===== config.mk =====
export PLATFORM = ihp-sg13g2
export DESIGN_NAME = bfly_stage_flat
export DESIGN_NICKNAME = d
export VERILOG_FILES = /design/src/rtl/bfly_stage_pkg.sv /design/src/rtl/bfly_stage_if.sv /design/src/rtl/bfly_stage_lane.sv /design/src/rtl/bfly_stage.sv /design/src/flat_wrapper.sv
export SDC_FILE = /design/constraint.sdc
export NUM_CORES = 2
export LEC_CHECK = 0
export CAP_MARGIN = 5
export CELL_PAD_IN_SITES_DETAIL_PLACEMENT = 1
export CELL_PAD_IN_SITES_GLOBAL_PLACEMENT = 2
export CORE_ASPECT_RATIO = 0.6
export CORE_UTILIZATION = 39
export DETAILED_ROUTE_END_ITERATION = 16
export DONT_BUFFER_PORTS = 1
export PLACE_DENSITY = 0.83
export SETUP_SLACK_MARGIN = 0.4
export SYNTH_ARGS = -nofsm -noshare
export SYNTH_HDL_FRONTEND = slang
export SYNTH_SLANG_ARGS = --single-unit

===== constraint.sdc =====
create_clock -name clk -period 2.37 [get_ports clk]
set_clock_uncertainty 0.15 [all_clocks]
set_input_delay 0.237 -clock clk [delete_from_list [all_inputs] [get_ports clk]]
set_output_delay 0.237 -clock clk [all_outputs]
set_load 0.005 [all_outputs]

===== src/rtl/bfly_stage_pkg.sv =====
// Shared constants, phase type and helpers for the radix-2 DIF butterfly stage.
// Imported by the interface, the lane and the top.
package bfly_stage_pkg;

    localparam int DEF_WIDTH    = 12;
    localparam int DEF_NUM_PAIR = 16;
    localparam int DEF_CNT_W    = $clog2(2 * DEF_NUM_PAIR);

    typedef enum logic {
        SUM_HALF  = 1'b0,
        DIFF_HALF = 1'b1
    } phase_t;

    // Beat counter width for a block of 2*np beats.
    function automatic int cnt_width(input int np);
        return $clog2(2 * np);
    endfunction

    // Treat the low w bits of v as a two's-complement value and sign-extend to 32 bits.
    function automatic logic signed [31:0] sext(input logic [31:0] v, input int w);
        return $signed(v << (32 - w)) >>> (32 - w);
    endfunction

endpackage


===== src/rtl/bfly_stage_if.sv =====
// Beat bus of the butterfly stage: NUM_PAIR complex lanes in, registered
// sum/difference lanes and the twiddle enable out.
interface bfly_stage_if
    import bfly_stage_pkg::*;
#(
    parameter int WIDTH    = DEF_WIDTH,
    parameter int NUM_PAIR = DEF_NUM_PAIR
);

    logic                    bfly_valid;
    logic signed [WIDTH-1:0] din_re        [NUM_PAIR];
    logic signed [WIDTH-1:0] din_im        [NUM_PAIR];
    logic signed [WIDTH-1:0] shift_data_re [NUM_PAIR];
    logic signed [WIDTH-1:0] shift_data_im [NUM_PAIR];
    logic signed [WIDTH:0]   bfly_sum_re   [NUM_PAIR];
    logic signed [WIDTH:0]   bfly_sum_im   [NUM_PAIR];
    logic signed [WIDTH:0]   bfly_diff_re  [NUM_PAIR];
    logic signed [WIDTH:0]   bfly_diff_im  [NUM_PAIR];
    logic                    twiddle_valid;

    modport master (
        output bfly_valid, din_re, din_im, shift_data_re, shift_data_im,
        input  bfly_sum_re, bfly_sum_im, bfly_diff_re, bfly_diff_im, twiddle_valid
    );

    modport slave (
        input  bfly_valid, din_re, din_im, shift_data_re, shift_data_im,
        output bfly_sum_re, bfly_sum_im, bfly_diff_re, bfly_diff_im, twiddle_valid
    );

endinterface


===== src/rtl/bfly_stage_lane.sv =====
// One complex butterfly lane: registered full-precision shift+din and shift-din,
// loaded only when en is high.
module bfly_lane
    import bfly_stage_pkg::*;
#(
    parameter int WIDTH = DEF_WIDTH
) (
    input  logic                    clk,
    input  logic                    rst,
    input  logic                    en,
    input  logic signed [WIDTH-1:0] din_re,
    input  logic signed [WIDTH-1:0] din_im,
    input  logic signed [WIDTH-1:0] sh_re,
    input  logic signed [WIDTH-1:0] sh_im,
    output logic signed [WIDTH:0]   sum_re_p1,
    output logic signed [WIDTH:0]   sum_im_p1,
    output logic signed [WIDTH:0]   diff_re_p1,
    output logic signed [WIDTH:0]   diff_im_p1
);

    function automatic logic signed [WIDTH:0] ext(input logic signed [WIDTH-1:0] v);
        return (WIDTH + 1)'(sext({{(32 - WIDTH){1'b0}}, v}, WIDTH));
    endfunction

    // p0 -> p1: one extra bit of headroom makes every sum and difference exact
    always_ff @(posedge clk) begin
        if (rst) begin
            sum_re_p1  <= '0;
            sum_im_p1  <= '0;
            diff_re_p1 <= '0;
            diff_im_p1 <= '0;
        end else if (en) begin
            sum_re_p1  <= ext(sh_re) + ext(din_re);
            sum_im_p1  <= ext(sh_im) + ext(din_im);
            diff_re_p1 <= ext(sh_re) - ext(din_re);
            diff_im_p1 <= ext(sh_im) - ext(din_im);
        end
    end

endmodule


===== src/rtl/bfly_stage.sv =====
// Radix-2 DIF butterfly array: NUM_PAIR independent lanes plus a beat counter
// that flags the difference half of each 2*NUM_PAIR-beat block for the twiddle stage.
module bfly_stage
    import bfly_stage_pkg::*;
#(
    parameter int WIDTH    = DEF_WIDTH,
    parameter int NUM_PAIR = DEF_NUM_PAIR
) (
    input logic         clk,
    input logic         rst,
    bfly_stage_if.slave bus
);

    localparam int               CNT_W    = cnt_width(NUM_PAIR);
    localparam logic [CNT_W-1:0] CNT_LAST = CNT_W'(2 * NUM_PAIR - 1);
    localparam logic [CNT_W-1:0] CNT_HALF = CNT_W'(NUM_PAIR);

    logic [CNT_W-1:0]      cnt_p0;
    phase_t                phase_p0;
    logic                  vld_p1;
    logic signed [WIDTH:0] sum_re_p1  [NUM_PAIR];
    logic signed [WIDTH:0] sum_im_p1  [NUM_PAIR];
    logic signed [WIDTH:0] diff_re_p1 [NUM_PAIR];
    logic signed [WIDTH:0] diff_im_p1 [NUM_PAIR];

    always_comb begin
        phase_p0 = SUM_HALF;
        if (cnt_p0 >= CNT_HALF) phase_p0 = DIFF_HALF;
    end

    // p0 -> p1: counter only moves on valid beats, so gaps freeze the block position
    always_ff @(posedge clk) begin
        if (rst) begin
            cnt_p0 <= '0;
            vld_p1 <= 1'b0;
        end else begin
            vld_p1 <= bus.bfly_valid && (phase_p0 == DIFF_HALF);
            if (bus.bfly_valid) cnt_p0 <= (cnt_p0 == CNT_LAST) ? '0 : cnt_p0 + CNT_W'(1);
        end
    end

    for (genvar i = 0; i < NUM_PAIR; i++) begin : g_lane
        bfly_lane #(.WIDTH(WIDTH)) u_lane (
            .clk        (clk),
            .rst        (rst),
            .en         (bus.bfly_valid),
            .din_re     (bus.din_re[i]),
            .din_im     (bus.din_im[i]),
            .sh_re      (bus.shift_data_re[i]),
            .sh_im      (bus.shift_data_im[i]),
            .sum_re_p1  (sum_re_p1[i]),
            .sum_im_p1  (sum_im_p1[i]),
            .diff_re_p1 (diff_re_p1[i]),
            .diff_im_p1 (diff_im_p1[i])
        );
    end

    assign bus.bfly_sum_re   = sum_re_p1;
    assign bus.bfly_sum_im   = sum_im_p1;
    assign bus.bfly_diff_re  = diff_re_p1;
    assign bus.bfly_diff_im  = diff_im_p1;
    assign bus.twiddle_valid = vld_p1;

endmodule


===== src/flat_wrapper.sv =====
// flat-port wrapper written by rule: the top's interface ports become plain ports
module bfly_stage_flat import bfly_stage_pkg::*;
#(
    parameter int WIDTH    = DEF_WIDTH,
    parameter int NUM_PAIR = DEF_NUM_PAIR
)
  (clk, rst, bus_bfly_valid, bus_din_re, bus_din_im, bus_shift_data_re, bus_shift_data_im, bus_bfly_sum_re, bus_bfly_sum_im, bus_bfly_diff_re, bus_bfly_diff_im, bus_twiddle_valid);
  bfly_stage_if #(.WIDTH(WIDTH), .NUM_PAIR(NUM_PAIR)) bus_i ();
  input logic clk;
  input logic rst;
  input wire logic [$bits(bus_i.bfly_valid)-1:0] bus_bfly_valid;
  input wire logic [$bits(bus_i.din_re)-1:0] bus_din_re;
  input wire logic [$bits(bus_i.din_im)-1:0] bus_din_im;
  input wire logic [$bits(bus_i.shift_data_re)-1:0] bus_shift_data_re;
  input wire logic [$bits(bus_i.shift_data_im)-1:0] bus_shift_data_im;
  output wire logic [$bits(bus_i.bfly_sum_re)-1:0] bus_bfly_sum_re;
  output wire logic [$bits(bus_i.bfly_sum_im)-1:0] bus_bfly_sum_im;
  output wire logic [$bits(bus_i.bfly_diff_re)-1:0] bus_bfly_diff_re;
  output wire logic [$bits(bus_i.bfly_diff_im)-1:0] bus_bfly_diff_im;
  output wire logic [$bits(bus_i.twiddle_valid)-1:0] bus_twiddle_valid;
  assign bus_i.bfly_valid = bus_bfly_valid;
  assign bus_i.din_re = {>>{bus_din_re}};
  assign bus_i.din_im = {>>{bus_din_im}};
  assign bus_i.shift_data_re = {>>{bus_shift_data_re}};
  assign bus_i.shift_data_im = {>>{bus_shift_data_im}};
  assign bus_bfly_sum_re = {>>{bus_i.bfly_sum_re}};
  assign bus_bfly_sum_im = {>>{bus_i.bfly_sum_im}};
  assign bus_bfly_diff_re = {>>{bus_i.bfly_diff_re}};
  assign bus_bfly_diff_im = {>>{bus_i.bfly_diff_im}};
  assign bus_twiddle_valid = bus_i.twiddle_valid;
  bfly_stage #(.WIDTH(WIDTH), .NUM_PAIR(NUM_PAIR)) u_core (.clk(clk), .rst(rst), .bus(bus_i));
endmodule

==> impl_metrics.env <==
export IMPL_fmax_mhz=411.4
export IMPL_worstPathMaxFanout=5
export IMPL_post_route_period_util_pct=102.6
export IMPL_leakage_nw=9557
export IMPL_cts_buffers=126
export IMPL_cp_required_ps=2490
export IMPL_cts_htree_levels=4
export IMPL_synthXorXnorAreaFrac_pct=10.48
export IMPL_initial_utilization_pct=39.34
export IMPL_ys_seq_area_share_pct=32.76
export IMPL_synth_compound_area_share_pct=17.56
export IMPL_cts_buffer_depth=4
export IMPL_fin_total_pwr_mw=43.90
export IMPL_vias=74100
export IMPL_taps=0
export IMPL_synth_area_mux_share_pct=0.6926
export IMPL_route_detailed_drc=0
export IMPL_multi_input_area_mm2=0.06756
export IMPL_nFillCells=21760
export IMPL_die_y_um=465.6
export IMPL_routabilityCongestion=0.5956
export IMPL_fin_cells=11160
export IMPL_setup_viol=1
export IMPL_violations="negative hold slack, negative setup slack"
export IMPL_status="finished with violations"
export IMPL_layout_area_seq_mm2=0.03949
export IMPL_synth_distinct_cells=39
export IMPL_port_buffers=0
export IMPL_synth_top_area_share_pct=32.76
export IMPL_clock_latency_ps=390
export IMPL_grt_pass1_vias=71420
export IMPL_max_slew_margin_rel_pct=78.84
export IMPL_layout_min_cycle_time_ps=2430
export IMPL_mappedNetlistArea_mm2=0.1205
export IMPL_final_max_slew_violation_count=0
export IMPL_dp_hpwl_um=336700
export IMPL_yosys_area_share_simple_pct=26.88
export IMPL_totalWireLength_um=466900
export IMPL_io_pins=1604
export IMPL_synth_most_common_cell="nor2_1"
export IMPL_drv_cap=0
export IMPL_synth_comb_area_leader="simple AND/OR/NAND/NOR gates"
export IMPL_synth_area_top_cells="dfrbpq_1 33%, a21oi_1 7.9%, nor2_1 7.7%"
export IMPL_grt_usage_pct=16.00
export IMPL_ir_drop_mv=7.215
export IMPL_drv_fanout=0
export IMPL_avgRoutedWirePerCell_um=41.83
export IMPL_syn_to_final_growth_pct=25.32
export IMPL_layout_nets=11890
export IMPL_synthTopCellsByCount="1,286 x nor2_1, 1,056 x a21oi_1, 1,026 x buf_1"
export IMPL_end_kind="flip-flop"
export IMPL_numClockSinks=806
export IMPL_hp_class="input port to flip-flop"
export IMPL_via_per_inst=6.638
export IMPL_drtIter0Drc=5848
export IMPL_clockRootBuffer="buf_16"
export IMPL_drt_pass1_iterations=6
export IMPL_dieArea_mm2=0.3504
export IMPL_dp_cells=9283
export IMPL_worstReg2RegEnd="u_core.g_lane[7].u_lane.sum_im_p1[2]$_SDFFE_PP0P_"
export IMPL_final_hold_viol_count=3
export IMPL_synth_warnings=1
export IMPL_crit_type="input port to flip-flop"
export IMPL_overflow=0
export IMPL_worst_hold_slack_ps=-16.32
export IMPL_startpoint="bus_shift_data_re[12]"
export IMPL_core_mm2=0.3063
export IMPL_rows=113
export IMPL_netlist_instances=9440
export IMPL_worstReg2RegStart="u_core.g_lane[7].u_lane.sum_im_p1[2]$_SDFFE_PP0P_"
export IMPL_clkSlewWorstSetupHoldPaths_ps=30
export IMPL_grt_max_degree=289
export IMPL_critPathArrivalTime_ps=2550
export IMPL_syn_avg_cell_area_um2=12.77
export IMPL_antenna_found_initial=38
export IMPL_power_density_mw_per_mm2=290.7
export IMPL_rsz0062_at_grt="yes"
export IMPL_drive_above_1_share_pct=4.253
export IMPL_startpoint_type="input port"
export IMPL_die_w_um=752.7
export IMPL_synth_largest_area_cell="dfrbpq_1"
export IMPL_endpoint="u_core.g_lane[14].u_lane.sum_re_p1[3]$_SDFFE_PP0P_"
export IMPL_r2r_setup_slack_ps=880
export IMPL_ys_flop_type="dfrbpq_1"
export IMPL_ant_nets=0
export IMPL_min_from="bus_bfly_valid"
export IMPL_grt_pass1_wl_um=632900
export IMPL_layout_setup_ws_ps=-60.50
export IMPL_synth_seq_cells=806
export IMPL_worst_pin_slew_ps=530.5
export IMPL_cts_tree="done"
export IMPL_r2r_cells=5
-- stage by stage --
stage	cell area, um^2	setup WS [ps]	util [%]	TNS, ps
after floorplan	126400	439.6	-	0
after global placement	118600	-91.54	38.73	-1270
after detailed placement	118600	-163.6	38.73	-3547
after CTS	148100	400.0	48.36	0
after global routing	150900	-96.07	49.27	-156.9
final	151000	-60.50	49.31	-60.50
-- state kept, by name, indices dropped and copies added (netlist names) --
name                             count
u_core.g_lane.u_lane.sum_im_p1     192
u_core.g_lane.u_lane.sum_re_p1     193
u_core.bus.twiddle_valid             1
u_core.g_lane.u_lane.diff_im_p1    208
u_core.g_lane.u_lane.diff_re_p1    207
u_core.cnt_p0                        5
-- final cells by class --
| class | instances | area share (%) |
|---|---|---|
| multi-input cells | 6867 | 44.73 |
| repair buffers | 2142 | 19.82 |
| clock inverters | 1 | 0.004805 |
| diodes | 41 | 0.1478 |
| tie cells | 806 | 3.873 |
| flip-flops and latches | 806 | 26.14 |
| clock buffers | 131 | 3.935 |
| inverters | 369 | 1.341 |
-- worst max-delay path, cell delays in order --
cell	delay [ps]
nand3_1	140
a221oi_1	250
buf_1	130
buf_1	70
buf_1	60
buf_1	60
buf_1	70
buf_1	80
buf_1	70
buf_1	70
buf_1	80
buf_1	80
buf_1	80
buf_1	110
buf_1	90
buf_1	80
buf_1	70
nor2_1	40
xnor2_1	110
dlygate4sd3_1	410
nor2_1	60
a21oi_1	40
nor2_1	70
-- kinds of logic (layout without fill, tap and decap cells) --
family / after synthesis / count (layout)
buffers and inverters: 1766 / 2643
XOR/XNOR: 870 / 870
multiplexers: 46 / 46
other: 1 / 847
AO/OA/AOI/OAI: 2149 / 2149
AND/OR/NAND/NOR: 3802 / 3802
flip-flops: 806 / 806
-- worst min path at each step --
stage	endpoint	slack, ps	depth (start not counted)
2_1_floorplan	u_core.bus.twiddle_valid$_SDFF_PP0_	110	1
3_3_place_gp	u_core.g_lane[5].u_lane.diff_re_p1[2]$_SDFFE_PP0P_	170	2
3_5_place_dp	u_core.cnt_p0[2]$_SDFFE_PP0P_	180	2
4_1_cts	u_core.g_lane[9].u_lane.diff_im_p1[7]$_SDFFE_PP0P_	0.3	7
5_1_grt	u_core.g_lane[2].u_lane.sum_re_p1[12]$_SDFFE_PP0P_	20	5
6_report	u_core.g_lane[9].u_lane.diff_im_p1[9]$_SDFFE_PP0P_	-20	1
-- cells in the final DEF (no fill, tap or decap), types with 60 or more instances in the layout --
| master | count |
|---|---|
| buf_16 | 137 |
| nor3_1 | 173 |
| tiehi | 806 |
| dlygate4sd3_1 | 1420 |
| o21ai_1 | 684 |
| buf_1 | 524 |
| a221oi_1 | 184 |
| inv_1 | 362 |
| buf_2 | 74 |
| or3_1 | 72 |
| buf_4 | 60 |
| xor2_1 | 237 |
| a21o_1 | 114 |
| nand2_1 | 593 |
| nand4_1 | 71 |
| dfrbpq_1 | 806 |
| nor2b_1 | 601 |
| or2_1 | 136 |
| xnor2_1 | 633 |
| and2_1 | 169 |
| a21oi_1 | 1037 |
| a22oi_1 | 93 |
| nand3_1 | 199 |
| nor2_1 | 1275 |
| nand2b_1 | 251 |
-- layer usage --
metal	GRT usage (%)	up-vias	wire length (um)
Metal3	25.70	3926	203800
Metal5	0.3859	-	3843
Metal1	-	33810	-
Metal2	36.35	36160	217200
Metal4	2.658	202	42030
-- power breakdown --
| group | switching (mW) | total, mW | internal, mW |
|---|---|---|---|
| logic | 4.67 | 9.82 | 5.15 |
| registers | 1.18 | 21.2 | 20.0 |
| clock network | 4.86 | 12.9 | 8.05 |
-- what timing repair did --
item	CTS	global route
hold endpoints to repair	792	5
hold buffers	1442	4
resized for setup	1	136
cloned	0	0
setup buffers	0	226
pin swaps	0	165
setup endpoints to repair	1	413
(Power assumes the default switching activity.)
